===== src/rtl/fp_div.sv =====
// fp_div: multi-cycle IEEE 754 binary floating-point divider.
// Restoring radix-2 significand division, one quotient bit per clock.
// Results are truncated toward zero. No rounding and no sticky bit.
//
// Handshake: start is sampled only while the FSM is in IDLE. busy is high
// from the cycle after the accepting edge until the result cycle. done is a
// one-cycle pulse in the cycle where q/qFlags take the new result (busy is
// already low then). start is ignored while busy, and nothing is queued.

package fp_div_pkg;
  // One-hot class flag bit positions
  localparam int F_NORMAL    = 0;
  localparam int F_SUBNORMAL = 1;
  localparam int F_ZERO      = 2;
  localparam int F_INFINITY  = 3;
  localparam int F_QNAN      = 4;
  localparam int F_SNAN      = 5;
  localparam int LAST_FLAG   = 6;
endpackage

module fp_div
  import fp_div_pkg::*;
#(
  parameter int NEXP = 5,
  parameter int NSIG = 10
) (
  input  logic                      clk,
  input  logic                      rst_n,
  input  logic                      start,
  input  logic [NEXP+NSIG:0]        a,
  input  logic [NEXP+NSIG:0]        b,
  output logic                      busy,
  output logic                      done,
  output logic [NEXP+NSIG:0]        q,
  output logic [LAST_FLAG-1:0]      qFlags,
  output logic [1:0]                dbg_state
);

  localparam int W    = NEXP + NSIG + 1;
  localparam int EW   = NEXP + 2;
  localparam int CW   = $clog2(NSIG + 2);
  localparam int BIAS = (1 << (NEXP - 1)) - 1;
  localparam int EMIN = 1 - BIAS;
  localparam int EMAX = BIAS;

  localparam logic signed [EW-1:0] BIAS_E = EW'(BIAS);
  localparam logic signed [EW-1:0] EMIN_E = EW'(EMIN);
  localparam logic signed [EW-1:0] EMAX_E = EW'(EMAX);
  localparam logic signed [EW-1:0] ZLIM_E = EW'(EMIN - NSIG);
  localparam logic signed [EW-1:0] ONE_E  = EW'(1);
  localparam logic [CW-1:0]        CNT_INIT = CW'(NSIG + 1);
  localparam logic [CW-1:0]        CNT_ONE  = CW'(1);

  localparam logic [1:0] S_IDLE = 2'd0;
  localparam logic [1:0] S_NORM = 2'd1;
  localparam logic [1:0] S_DIV  = 2'd2;
  localparam logic [1:0] S_FIN  = 2'd3;

  // Operand classification (one-hot)
  function automatic logic [LAST_FLAG-1:0] classify(input logic [W-1:0] x);
    logic [NEXP-1:0] e;
    logic [NSIG-1:0] f;
    e = x[W-2:NSIG];
    f = x[NSIG-1:0];
    classify = '0;
    if (&e) begin
      if (f == '0)        classify[F_INFINITY] = 1'b1;
      else if (f[NSIG-1]) classify[F_QNAN]     = 1'b1;
      else                classify[F_SNAN]     = 1'b1;
    end else if (e == '0) begin
      if (f == '0) classify[F_ZERO]      = 1'b1;
      else         classify[F_SUBNORMAL] = 1'b1;
    end else begin
      classify[F_NORMAL] = 1'b1;
    end
  endfunction

  // Unbiased exponent; subnormals sit at EMIN with a zero hidden bit
  function automatic logic signed [EW-1:0] unb_exp(input logic [W-1:0] x);
    if (x[W-2:NSIG] == '0) return EMIN_E;
    return $signed({2'b00, x[W-2:NSIG]}) - BIAS_E;
  endfunction

  // Significand with the hidden bit made explicit
  function automatic logic [NSIG:0] full_sig(input logic [W-1:0] x);
    return {(x[W-2:NSIG] != '0), x[NSIG-1:0]};
  endfunction

  logic [1:0]              state_r;
  logic [W-1:0]            a_raw, b_raw;
  logic [LAST_FLAG-1:0]    a_flags, b_flags;
  logic signed [EW-1:0]    a_exp, b_exp;
  logic [NSIG:0]           a_sig, b_sig;
  logic                    sign_r;
  logic signed [EW-1:0]    exp_r;
  logic [NSIG+1:0]         rem;
  logic [NSIG+1:0]         quo;
  logic [CW-1:0]           cnt;

  logic [NSIG+1:0]         trial;
  logic [NSIG+1:0]         rem_next;

  logic                    special_hit;
  logic [W-1:0]            special_q;
  logic [LAST_FLAG-1:0]    special_flags;

  logic signed [EW-1:0]    t_exp;
  logic [NSIG:0]           t_sig;
  logic [EW-1:0]           sub_sh;
  logic [NSIG:0]           sub_sig;
  logic signed [EW-1:0]    biased;
  logic [W-1:0]            arith_q;
  logic [LAST_FLAG-1:0]    arith_flags;

  assign dbg_state = state_r;

  // Restoring step: the trial difference fits NSIG+2 bits because rem < 2*b_sig
  assign trial    = rem - {1'b0, b_sig};
  assign rem_next = trial[NSIG+1] ? rem : trial;

  // Special-case resolution in priority order from the latched classes
  always_comb begin
    special_hit   = 1'b1;
    special_q     = '0;
    special_flags = '0;
    if (a_flags[F_SNAN]) begin
      special_q = a_raw;
      special_flags[F_SNAN] = 1'b1;
    end else if (b_flags[F_SNAN]) begin
      special_q = b_raw;
      special_flags[F_SNAN] = 1'b1;
    end else if (a_flags[F_QNAN]) begin
      special_q = a_raw;
      special_flags[F_QNAN] = 1'b1;
    end else if (b_flags[F_QNAN]) begin
      special_q = b_raw;
      special_flags[F_QNAN] = 1'b1;
    end else if ((a_flags[F_INFINITY] && b_flags[F_INFINITY]) ||
                 (a_flags[F_ZERO] && b_flags[F_ZERO])) begin
      special_q = {sign_r, {NEXP{1'b1}}, 1'b1, {(NSIG-1){1'b0}}};
      special_flags[F_QNAN] = 1'b1;
    end else if (a_flags[F_INFINITY] || b_flags[F_ZERO]) begin
      special_q = {sign_r, {NEXP{1'b1}}, {NSIG{1'b0}}};
      special_flags[F_INFINITY] = 1'b1;
    end else if (a_flags[F_ZERO] || b_flags[F_INFINITY]) begin
      special_q = {sign_r, {(W-1){1'b0}}};
      special_flags[F_ZERO] = 1'b1;
    end else begin
      special_hit = 1'b0;
    end
  end

  // Quotient normalization, truncation and range check
  always_comb begin
    t_exp       = quo[NSIG+1] ? exp_r : (exp_r - ONE_E);
    t_sig       = quo[NSIG+1] ? quo[NSIG+1:1] : quo[NSIG:0];
    sub_sh      = EMIN_E - t_exp;
    sub_sig     = t_sig >> sub_sh;
    biased      = t_exp + BIAS_E;
    arith_q     = '0;
    arith_flags = '0;
    if (t_exp < ZLIM_E) begin
      arith_q = {sign_r, {(W-1){1'b0}}};
      arith_flags[F_ZERO] = 1'b1;
    end else if (t_exp < EMIN_E) begin
      arith_q = {sign_r, {NEXP{1'b0}}, sub_sig[NSIG-1:0]};
      arith_flags[F_SUBNORMAL] = 1'b1;
    end else if (t_exp > EMAX_E) begin
      arith_q = {sign_r, {NEXP{1'b1}}, {NSIG{1'b0}}};
      arith_flags[F_INFINITY] = 1'b1;
    end else begin
      arith_q = {sign_r, biased[NEXP-1:0], t_sig[NSIG-1:0]};
      arith_flags[F_NORMAL] = 1'b1;
    end
  end

  // Bits that are intentionally dropped (hidden bit, upper exponent bits, unused classes)
  logic unused_bits;
  assign unused_bits = ^{t_sig[NSIG], sub_sig[NSIG], biased[EW-1:NEXP],
                         a_flags[F_SUBNORMAL], a_flags[F_NORMAL],
                         b_flags[F_SUBNORMAL], b_flags[F_NORMAL]};

  // Control FSM, operand datapath and result registers
  always_ff @(posedge clk or negedge rst_n) begin
    if (!rst_n) begin
      state_r <= S_IDLE;
      a_raw   <= '0;
      b_raw   <= '0;
      a_flags <= '0;
      b_flags <= '0;
      a_exp   <= '0;
      b_exp   <= '0;
      a_sig   <= '0;
      b_sig   <= '0;
      sign_r  <= 1'b0;
      exp_r   <= '0;
      rem     <= '0;
      quo     <= '0;
      cnt     <= '0;
      busy    <= 1'b0;
      done    <= 1'b0;
      q       <= '0;
      qFlags  <= '0;
    end else begin
      done <= 1'b0;
      case (state_r)
        S_IDLE: begin
          if (start) begin
            a_raw   <= a;
            b_raw   <= b;
            a_flags <= classify(a);
            b_flags <= classify(b);
            a_exp   <= unb_exp(a);
            b_exp   <= unb_exp(b);
            a_sig   <= full_sig(a);
            b_sig   <= full_sig(b);
            sign_r  <= a[W-1] ^ b[W-1];
            quo     <= '0;
            busy    <= 1'b1;
            state_r <= S_NORM;
          end
        end
        S_NORM: begin
          if (special_hit) begin
            state_r <= S_FIN;
          end else if (a_sig[NSIG] && b_sig[NSIG]) begin
            exp_r   <= a_exp - b_exp;
            rem     <= {1'b0, a_sig};
            cnt     <= CNT_INIT;
            state_r <= S_DIV;
          end else begin
            // Subnormal operands: shift up one place per cycle, independently
            if (!a_sig[NSIG]) begin
              a_sig <= a_sig << 1;
              a_exp <= a_exp - ONE_E;
            end
            if (!b_sig[NSIG]) begin
              b_sig <= b_sig << 1;
              b_exp <= b_exp - ONE_E;
            end
          end
        end
        S_DIV: begin
          rem <= rem_next << 1;
          quo <= {quo[NSIG:0], ~trial[NSIG+1]};
          cnt <= cnt - CNT_ONE;
          if (cnt == '0) state_r <= S_FIN;
        end
        S_FIN: begin
          q       <= special_hit ? special_q : arith_q;
          qFlags  <= special_hit ? special_flags : arith_flags;
          done    <= 1'b1;
          busy    <= 1'b0;
          state_r <= S_IDLE;
        end
        default: state_r <= S_IDLE;
      endcase
    end
  end

endmodule

===== config.mk =====
export PLATFORM = asap7
export DESIGN_NAME = fp_div
export DESIGN_NICKNAME = d
export VERILOG_FILES = /design/src/rtl/fp_div.sv
export SDC_FILE = /design/constraint.sdc
export NUM_CORES = 1
export LEC_CHECK = 0
export ABC_AREA = 1
export BUFFER_PORTS_ARGS = -buffer_cell BUFx2_ASAP7_75t_R
export CAP_MARGIN = 5
export CORE_ASPECT_RATIO = 0.7
export CORE_MARGIN = 1.5
export CORE_UTILIZATION = 35
export CORNER = BC
export CTS_CLUSTER_DIAMETER = 20
export DETAILED_ROUTE_END_ITERATION = 7
export SETUP_SLACK_MARGIN = 2.0
export SLEW_MARGIN = 20
export SYNTH_ARGS = -nofsm -noshare
export SYNTH_HDL_FRONTEND = slang
export SYNTH_SLANG_ARGS = --single-unit

===== constraint.sdc =====
# times in ps, capacitances in fF
create_clock -name clk -period 394 [get_ports clk]
set_clock_uncertainty 20 [all_clocks]
set_input_delay 78.8 -clock clk [delete_from_list [all_inputs] [get_ports clk]]
set_output_delay 78.8 -clock clk [all_outputs]
set_load 1 [all_outputs]

* After elaboration in Yosys (flattened, before gate mapping)
Index checks and enable logic that the tools add are counted.
Word-level totals: flip-flop bits (word level) 142, logic and storage cells 183, bits of input ports 35, output and inout port bits 26
Cells by class: equality and inequality tests 11, multiplexer cells 106, $lt $le $gt $ge 3, reductions and logical operators 29, $add $sub $neg 10, shift operators 1, bitwise gates (word level) 3
Operators with widths (count):
- $mux 16 | 8
- $mux 11 | 10
- $mux 7 | 13
- $pmux 12 s2 | 2
- $mux 15 | 3
- $pmux 11 s2 | 2
- $mux 1 | 39
- $mux 12 | 3
- $pmux 7 s2 | 2
- $mux 2 | 12
- $sub 7x2->7 const B | 3
- $logic_not 10->1 | 2
- $reduce_and 5->1 | 4
- $mux 3 | 6
- $ne 2x2->1 const B | 7
- $sub 12x11->12 | 1
- $sub 5x4->6 const B | 2
- $shr 11x7->10 | 1
- $logic_not 5->1 | 2
- $reduce_bool 5->1 | 2
- $reduce_and 3->1 | 3
- $mux 4 | 2
- $pmux 2 s4 | 1
- $pmux 4 s2 | 1
- 21 further kinds | 32

* Logic depth before layout (Yosys ltp)
Gate-level depths: netlist of run 1.
depth in word-level cells 10, gate-level depth with buffers 16, depth with buffers taken out 15

* Worst setup path after synthesis of run 1
No wires, ideal clock.
kind reg-to-reg, start point register rem[0], end point register rem[10], path buffers 0, path slack 66.6 ps, setup time 15.2 ps, arrival 292.2 ps, period minus slack after synthesis 327.4 ps, stages on the path, launching flop included 16, path through DFFASRHQNx1 INVx1 NOR2x1 FAx1 INVx1 FAx1 AND3x1 OAI21x1 AO21x1 AOI21x1 INVx2 NAND2x1 NAND2x1 NAND2x1 NAND2x1 AOI21x1
On the way: cells in the longest elaborated chain, start to end 3
RTL lines:
- from (decl) | RTL line 96 | logic [NSIG+1:0] rem;
- from (signal assigned) | RTL line 228 | rem <= {1'b0, a_sig};
- from (signal assigned) | RTL line 244 | rem <= rem_next << 1;
- $sub 12x11->12 | RTL line 118 | assign trial = rem - {1'b0, b_sig};
- $mux 11 | RTL line 119 | assign rem_next = trial[NSIG+1] ? rem : trial;
- $pmux 12 s2 | RTL line 206 | case (state_r)
Every way passes these cells. A chain may end at the register's enable or synchronous reset.

* Worst setup path after layout of run 1
start point register rem[0], end point register rem[11]
The elaborated chain is that of the path after synthesis.

==> impl_metrics.ini, run 1 <==
[run_status]
status = finished, final reports clean

[detailed_routing]
drcViolationCount = 0
m4_length_um = 337
viasPerCell = 7.41
num_vias = 10215
first_pass_iters = 4
ant_nets = 0
m2_length_um = 1450
drt_iter0_markers = 301
drt-total-wl_um = 3320
route.m3.wl_um = 1470
routedWlPerCell_um = 2.41

[floorplanning]
dieWidth_um = 26.6
rows = 60
coreArea_um2 = 381
dieArea_um2 = 519
ios = 61
die_h_um = 19.5
start_util_pct = 35.7

[placement]
dpl_cell_area_um2 = 148
io_buffers = 60
dp_hpwl_um = 2590
gp_congestion = 0.577
dp_cells = 1346

[synthesis]
ys_warn_count = 1
yosysTopAreaCell = DFFASRHQNx1
synth_xor_area_share_pct = 4.25
synth_seq_area_share_pct = 38.4
synth.top_cell.area_share_pct = 38.4
synth_compound_area_share_pct = 26.4
synth-adder-area-share_pct = 1.24
ys_types = 42
async_flop_share_pct = 100
syn_area_per_cell_um2 = 0.129
synth_comb_area_leader = compound AO/OA/AOI/OAI gates
synth-simple-area-share_pct = 21.8
synth.area.top_cells = DFFASRHQNx1 38%, AO21x1 9.8%, NOR2x1 6.3%
synth_ff_type = DFFASRHQNx1
synthesis.area_um2 = 136
synth_seq_cells = 138
syn-instance-count = 1053

[worst_setup_path]
crit_buf_inv = 3
end_kind = flip-flop
critPathArrivalTime_ps = 375
max_stage_delay_ps = 48
critPathMaxFanout = 7
r2r_slack_ps = 43
cp_cell_sequence = INVx1 > NOR2x1 > FAx1 > INVx1 > FAx1 > AND3x1 > OAI21x1 > AO21x1 > AOI21x1 > INVx2 > NAND2x1 > NAND2x2 > AO21x1 > OAI21x1
path_class = flip-flop to flip-flop
crit_required_ps = 417
cp_top_family = simple AND/OR/NAND/NOR gates
cp_slowest_cell = DFFASRHQNx1
worstSetupStartpointType = flip-flop

[clocking]
cts_buffers = 17
clkTransAtPathRegs_ps = 11
insertion_delay_ps = 60
cts_tree = built
root_buffer = BUFx8
cts_buffer_depth = 2
numClockSinks = 138
htreeDepth = 4
cts.repair.resized = 0
post-cts-setup-buffers = 0
hold_buffers = 0

[timing]
finalHoldViolations = 0
drv_slew = 0
rsz0062_at_grt = false
tns_ps = 0
slew-limit-headroom_pct = 44.7
setup_violations = 0
max_freq_mhz = 2850
finalCritPeriodShare_pct = 89.1
worstMarginPinSlew_ps = 177
min_period_ps = 351

[layout]
final_area_um2 = 156
utilization_pct = 40.8
fin_cells = 1378
syn_to_final_growth_pct = 14.2
fin_nets = 1287
drive_above_1_share_pct = 20.0
antennaDiodeCount = 0

[run]
maxCapViolCount = 0

[global_route]
grt_pass1_vias = 8988
grt_overflow = 0
grt_pass1_wl_um = 5070
grt_usage_pct = 7.72
grt_start_max_net_pins = 69

[pwr]
power_density_nw_per_um2 = 29300
vdd_drop_max_v = 0.00911
fin_total_pwr_w = 0.00456
leakagePower_nw = 79.5

[min_path]
min_path_type = primary input to asynchronous set/reset pin
cells by family (layout without fill, tap and decap cells):
logic type               after synthesis  count (layout)
flip-flops                           138             138
buffers and inverters                207             275
adder cells (fa/ha/maj)                9               9
other                                  1             138
XOR/XNOR                              36              36
AND/OR/NAND/NOR                      321             321
AO/OA/AOI/OAI                        341             341
layer usage:
layer / part of all wire, % / track usage [%] / vias to the layer above
M1: - / - / 3728
M2: 44 / 20.6 / 5828
M3: 44 / 13.8 / 593
M4: 10 / 2.28 / 66
M5: 1.9 / 1.33 / 0
M6: 0 / 0 / 0
M7: 0 / 0 / -
synthesized netlist by cell type, types with 6 or more instances:
library cell,n
AND3x1,55
AO21x1,152
OR4x1,9
XOR2x2,26
XNOR2x2,9
FAx1,7
NAND2x1,79
AO22x1,11
NAND2x2,6
BUFx2,34
AOI21x1,55
AND2x2,49
OAI21x1,45
AO32x1,27
INVx1,158
INVx2,9
OA21x2,22
DFFASRHQNx1,138
AOI22x1,13
NOR2x1,98
cell type report:
| cell class | count | area [um2] |
|---|---|---|
| Inverter | 167 | 7.44 |
| Multi-Input combinational cell | 707 | 73.1 |
| Tap cell | 120 | 3.50 |
| Sequential cell | 138 | 52.3 |
| Clock buffer | 24 | 6.60 |
| Fill cell | 1911 | 226 |
| Clock inverter | 8 | 0.671 |
| Timing Repair Buffer | 76 | 5.90 |
| Tie cell | 138 | 6.04 |
flip-flops by register name, indices dropped and copies added (netlist names), 2 cells and up:
signal and cells:
b_raw 16, b_flags 4, cnt 4, a_exp 7
quo 12, dbg_state 2, b_sig 11, exp_r 7
q 16, rem 12, b_exp 7, qFlags 6
a_raw 16, a_flags 4, a_sig 11
path summary, 6_finish.rpt:
kind | start | endpoint | cells past startpoint
max | rem[0]$_DFFE_PN0P_ | rem[11]$_DFFE_PN0P_ | 14
min | rst_n | quo[9]$_DFFE_PN0P_ | 1
max reg2reg | rem[0]$_DFFE_PN0P_ | rem[11]$_DFFE_PN0P_ | 14
min reg2reg | b_exp[6]$_DFFE_PN0P_ | b_exp[6]$_DFFE_PN0P_ | 1
max in group asynchronous | rst_n | a_exp[0]$_DFFE_PN0P_ | 2
min in group clk | b[12] | b_raw[12]$_DFFE_PN0P_ | 2
through the flow:
step | worst slack (ps) | hold slack (ps)
2_1_floorplan | 66.6 | 17.9
3_3_place_gp | 50.8 | 19.0
3_5_place_dp | 47.4 | 19.2
4_1_cts | 45.3 | 9.98
5_1_grt | 30.1 | 1.21
6_report | 42.8 | 1.76
report_power, final:
group,switching [W],total [W],internal (W)
combinational,0.00157,0.00273,0.00115
clock,0.000257,0.000742,0.000485
sequential,0.000242,0.00109,0.000847
total,0.00207,0.00456,0.00248
cells in the final DEF (no fill, tap or decap), types with 4 or more instances in the layout:
cell type / n
NAND2x2: 6
AO32x1: 27
OR3x1: 4
AND2x2: 49
OA211x2: 5
FAx1: 7
AO22x1: 11
OA21x2: 22
INVx2: 9
BUFx16f: 16
INVx3: 4
BUFx8: 4
OAI21x1: 45
OR4x1: 9
DFFASRHQNx1: 138
BUFx2: 60
AO21x1: 152
XOR2x2: 26
TIEHIx1: 138
INVx1: 158
AND4x1: 4
BUFx3: 15
NOR2x1: 98
AND3x1: 54
AOI22x1: 13
AOI21x1: 55
NAND2x1: 79
XNOR2x2: 9
NOR2x2: 5
(Power assumes the default switching activity.)
==> run 2: changes to the inputs <==
Settings changed: ABC_AREA 1 to default, CORE_ASPECT_RATIO 0.7 to 1.4, CORE_MARGIN 1.5 to 0.5.
==> impl_metrics.ini, run 2 <==
[timing]
tns_ps = 0
rsz0062_at_grt = false
slew-limit-headroom_pct = 49.7
drv_slew = 0
setup_violations = 0
finalCritPeriodShare_pct = 93.8
finalHoldViolations = 0
max_freq_mhz = 2710
worstMarginPinSlew_ps = 161
min_period_ps = 370

[detailed_routing]
drt_iter0_markers = 229
drt-total-wl_um = 3120
num_vias = 9834
routedWlPerCell_um = 2.32
ant_nets = 0
m4_length_um = 227
m2_length_um = 1170
route.m3.wl_um = 1670
first_pass_iters = 4
drcViolationCount = 0
viasPerCell = 7.31

[worst_setup_path]
r2r_slack_ps = 24
cp_cell_sequence = INVx1 > AND2x2 > FAx1 > INVx1 > FAx1 > AO21x1 > AO221x1 > OA211x2 > OR4x1 > OA31x2 > AND2x4 > OR5x1 > NAND2x1
end_kind = flip-flop
crit_required_ps = 417
critPathArrivalTime_ps = 393
cp_slowest_cell = DFFASRHQNx1
max_stage_delay_ps = 50
worstSetupStartpointType = flip-flop
critPathMaxFanout = 10
path_class = flip-flop to flip-flop

[floorplanning]
rows = 85
dieArea_um2 = 424
dieWidth_um = 17.5
coreArea_um2 = 378
ios = 61
die_h_um = 24.2
start_util_pct = 35.5

[layout]
syn_to_final_growth_pct = 14.0
fin_nets = 1205
fin_cells = 1345
fill_cells = 1893
drive_above_1_share_pct = 26.0
largestRegisters = a_raw (16), b_raw (16), q (16)
antennaDiodeCount = 0
final_cell_mix = 138 x DFFASRHQNx1, 138 x TIEHIx1, 125 x INVx1
utilization_pct = 40.4

[placement]
dp_hpwl_um = 2390
io_buffers = 60
gp_congestion = 0.578
dp_cells = 1314

[clocking]
clkTransAtPathRegs_ps = 10
cts_buffer_depth = 2
insertion_delay_ps = 62
cts_tree = built
numClockSinks = 138
htreeDepth = 4
hold_buffers = 0
cts.repair.resized = 0
cts_buffers = 17
post-cts-setup-buffers = 0
root_buffer = BUFx8

[global_route]
grt_pass1_vias = 8795
grt_start_max_net_pins = 75
grt_overflow = 0
grt_pass1_wl_um = 4780
grt_usage_pct = 9.03

[synthesis]
yosysTopAreaCell = DFFASRHQNx1
syn_area_per_cell_um2 = 0.135
synth_seq_cells = 138
ys_warn_count = 1
yosysMostFrequentCell = DFFASRHQNx1
synthesis.area_um2 = 134
synth_ff_type = DFFASRHQNx1
synth_top_cells_by_count = 138 x DFFASRHQNx1, 125 x INVx1, 120 x AO21x1
synth_seq_area_share_pct = 39.0
synth.top_cell.area_share_pct = 39.0
syn-instance-count = 995
async_flop_share_pct = 100
ys_types = 44
synth.area.top_cells = DFFASRHQNx1 39%, AO21x1 7.8%, NAND2x1 4.6%

[pwr]
fin_total_pwr_w = 0.00412
power_density_nw_per_um2 = 26900
vdd_drop_max_v = 0.00888
leakagePower_nw = 77.8

[run]
maxCapViolCount = 0

[run_status]
status = finished, final reports clean

[min_path]
min_path_type = primary input to asynchronous set/reset pin
## run 2: critical path, delay by kind of cell (launching register included)
kind / cells / cell delay [ps]
AOI/OAI and AO/OA: 4 / 113
and+or+nand+nor: 5 / 107
DFF: 1 / 50
adders and majority gates: 2 / 35
buffers and inverters: 2 / 28
## run 2: per-layer routing
layer | track usage, % | vias up
M7 | 0 | -
M5 | 1.88 | 2
M3 | 19.2 | 485
M1 | - | 3640
M2 | 20.7 | 5652
M4 | 2.03 | 55
M6 | 0 | 0
## run 2: layout make-up
type	count	area, um2	area share [%]
clock buffers	26	6.49	4.25
clock inverters	5	0.408	0.267
inverters	129	5.72	3.74
multi-input cells	662	70.8	46.3
flip-flops and latches	138	52.3	34.2
well taps	170	4.96	3.24
tie cells	138	6.04	3.95
repair buffers	77	6.11	4.00
## run 2: stage by stage
step	worst slack (ps)	hold slack, ps	area [um2]
2_1_floorplan	48.2	17.0	140
3_3_place_gp	31.6	18.3	146
3_5_place_dp	27.8	18.6	146
4_1_cts	24.1	9.63	153
5_1_grt	14.2	10.1	153
6_report	24.4	8.31	153
## run 2: logic make-up after synthesis
group / synth area share, %
buffers and inverters: 8.11
XOR/XNOR: 3.71
other: 0.0326
AND/OR/NAND/NOR: 18.0
flip-flops: 39.0
adder cells (fa/ha/maj): 1.56
AO/OA/AOI/OAI: 29.6
## run 2: path summary, 6_finish.rpt
| check | startpoint | endpoint | cells after the start |
|---|---|---|---|
| min in group clk | a[15] | a_raw[15]$_DFFE_PN0P_ | 2 |
| setup reg to reg | b_sig[0]$_DFFE_PN0P_ | rem[11]$_DFFE_PN0P_ | 13 |
| hold reg to reg | q[5]$_DFFE_PN0P_ | q[5]$_DFFE_PN0P_ | 1 |
| hold / removal | rst_n | rem[4]$_DFFE_PN0P_ | 1 |
| setup / recovery | b_sig[0]$_DFFE_PN0P_ | rem[11]$_DFFE_PN0P_ | 13 |
| max in group asynchronous | rst_n | a_raw[7]$_DFFE_PN0P_ | 2 |
## run 2: power breakdown
group / leakage (nW) / internal, W / switching (W)
sequential: 16.0 / 0.000862 / 0.000304
combinational: 55.2 / 0.00111 / 0.00113
clock: 6.64 / 0.000467 / 0.000247
total: 77.8 / 0.00244 / 0.00168
==> run 3: changes to the inputs <==
Settings changed: REMOVE_ABC_BUFFERS from default to 1.
==> impl_metrics.ini, run 3 (synthesis results as in run 2) <==
[run_status]
status = finished, final reports clean

[clocking]
insertion_delay_ps = 61
htreeDepth = 4
cts.repair.resized = 0
clkTransAtPathRegs_ps = 10
cts_buffers = 17
numClockSinks = 138
cts_tree = built
root_buffer = BUFx8
post-cts-setup-buffers = 0
hold_buffers = 0
cts_buffer_depth = 2

[timing]
setup_violations = 0
rsz0062_at_grt = false
finalCritPeriodShare_pct = 92.4
worstMarginPinSlew_ps = 133
tns_ps = 0
slew-limit-headroom_pct = 58.5
min_period_ps = 364
finalHoldViolations = 0
drv_slew = 0
max_freq_mhz = 2750

[layout]
final_cell_mix = 138 x DFFASRHQNx1, 138 x TIEHIx1, 125 x INVx1
regArea_um2 = 52.3
fin_nets = 1206
multi_input_area_um2 = 70.8
largestRegisters = a_raw (16), b_raw (16), q (16)
antennaDiodeCount = 0
drive_above_1_share_pct = 26.2
utilization_pct = 40.5
fill_cells = 1911
syn_to_final_growth_pct = 14.3

[placement]
gp_congestion = 0.548
io_buffers = 60
dp_hpwl_um = 2310

[worst_setup_path]
rr_startpoint = b_sig[0]$_DFFE_PN0P_
r2r_cells = 13
end_kind = flip-flop
worstSetupStartpointType = flip-flop
r2r_slack_ps = 30
reg2reg_to = rem[11]$_DFFE_PN0P_
critPathMaxFanout = 10
critPathArrivalTime_ps = 391
startpoint = b_sig[0]$_DFFE_PN0P_
path_class = flip-flop to flip-flop
crit_required_ps = 420

[detailed_routing]
m2_length_um = 1090
first_pass_iters = 4
viasPerCell = 7.14
route.m3.wl_um = 1690
ant_nets = 0
drt_iter0_markers = 237
m4_length_um = 133
num_vias = 9617
drt-total-wl_um = 2980
routedWlPerCell_um = 2.21
drcViolationCount = 0

[floorplanning]
ios = 61
die_h_um = 24.2
dieWidth_um = 17.5
coreArea_um2 = 378
rows = 85
start_util_pct = 35.5
dieArea_um2 = 424

[global_route]
grt_pass1_wl_um = 4650
grt_usage_pct = 8.68
grt_overflow = 0
grt_pass1_vias = 8733
grt_start_max_net_pins = 75

[pwr]
vdd_drop_max_v = 0.0103
power_density_nw_per_um2 = 26800
leakagePower_nw = 77.9
p_comb_share_pct = 54.3
seq_power_share_pct = 28.3
p_int_w = 0.00242
swShare_pct = 41.0
p_sw_w = 0.00169
fin_total_pwr_w = 0.00411
power_frac_clock_pct = 17.4

[min_path]
min_path_type = primary input to asynchronous set/reset pin

[run]
maxCapViolCount = 0
-- run 3: cell types whose count changed in the layout (fill, tap and decap cells not counted) --
cell | before | now
BUFx12 | 2 | 0
CKINVDCx5p33 | 0 | 1
BUFx8 | 3 | 5
BUFx3 | 14 | 17
INVx5 | 0 | 4
BUFx2 | 64 | 59
BUFx6f | 4 | 2
INVx4 | 3 | 4
-- run 3: critical path, cell delays in order, from the launching register on --
cell and delay (ps):
DFFASRHQNx1 50, INVx1 10, AND2x2 16, FAx1 13, INVx1 18, FAx1 21
AO21x1 22, AO221x1 26, OA211x2 33, OR4x1 26, OA31x2 33, AND2x4 23
OR5x1 30, NAND2x1 10
-- run 3: through the flow --
| step | hold slack [ps] | instance area (um2) | setup WS (ps) | std cells |
|---|---|---|---|---|
| 5_1_grt | 3.44 | 153 | 19.1 | 1347 |
| 6_report | 3.33 | 153 | 29.8 | 1347 |
| 2_1_floorplan | 17.0 | 135 | -152 | 1067 |
| 3_5_place_dp | 18.6 | 146 | 30.8 | 1315 |
| 4_1_cts | 5.43 | 153 | 29.8 | 1347 |
| 3_3_place_gp | 18.3 | 146 | 31.6 | 1315 |
-- run 3: routing by layer --
metal  vias up  share of wire [%]  track usage, %
M7           -                  0               0
M6           0                  0               0
M5           0                2.3            2.37
M4          69                4.5            1.41
M3         382                 57            19.6
M2        5523                 36            18.4
M1        3643                  -               -
-- run 3: worst max-delay path by stage --
stage,cells after the start,endpoint
after floorplan,6,a_exp[6]$_DFFE_PN0P_
after global placement,13,rem[11]$_DFFE_PN0P_
after detailed placement,13,rem[11]$_DFFE_PN0P_
after CTS,13,rem[11]$_DFFE_PN0P_
after global routing,13,rem[11]$_DFFE_PN0P_
final,13,rem[11]$_DFFE_PN0P_
-- run 3: power by group through the flow --
stage,Clock [W],Combinational (W),Sequential [W]
after global routing,0.000741,0.00233,0.00118
after floorplan,0,0.00194,0.00113
after CTS,0.000726,0.00223,0.00116
after detailed placement,0,0.00222,0.00117
after global placement,0,0.00221,0.00117
final,0.000716,0.00223,0.00116
-- run 3: area by class of cell --
cell class | count | area share, %
clock buffers | 21 | 3.92
clock inverters | 11 | 0.800
inverters | 129 | 3.73
multi-input cells | 662 | 46.2
flip-flops and latches | 138 | 34.2
well taps | 170 | 3.24
tie cells | 138 | 3.94
repair buffers | 78 | 3.97
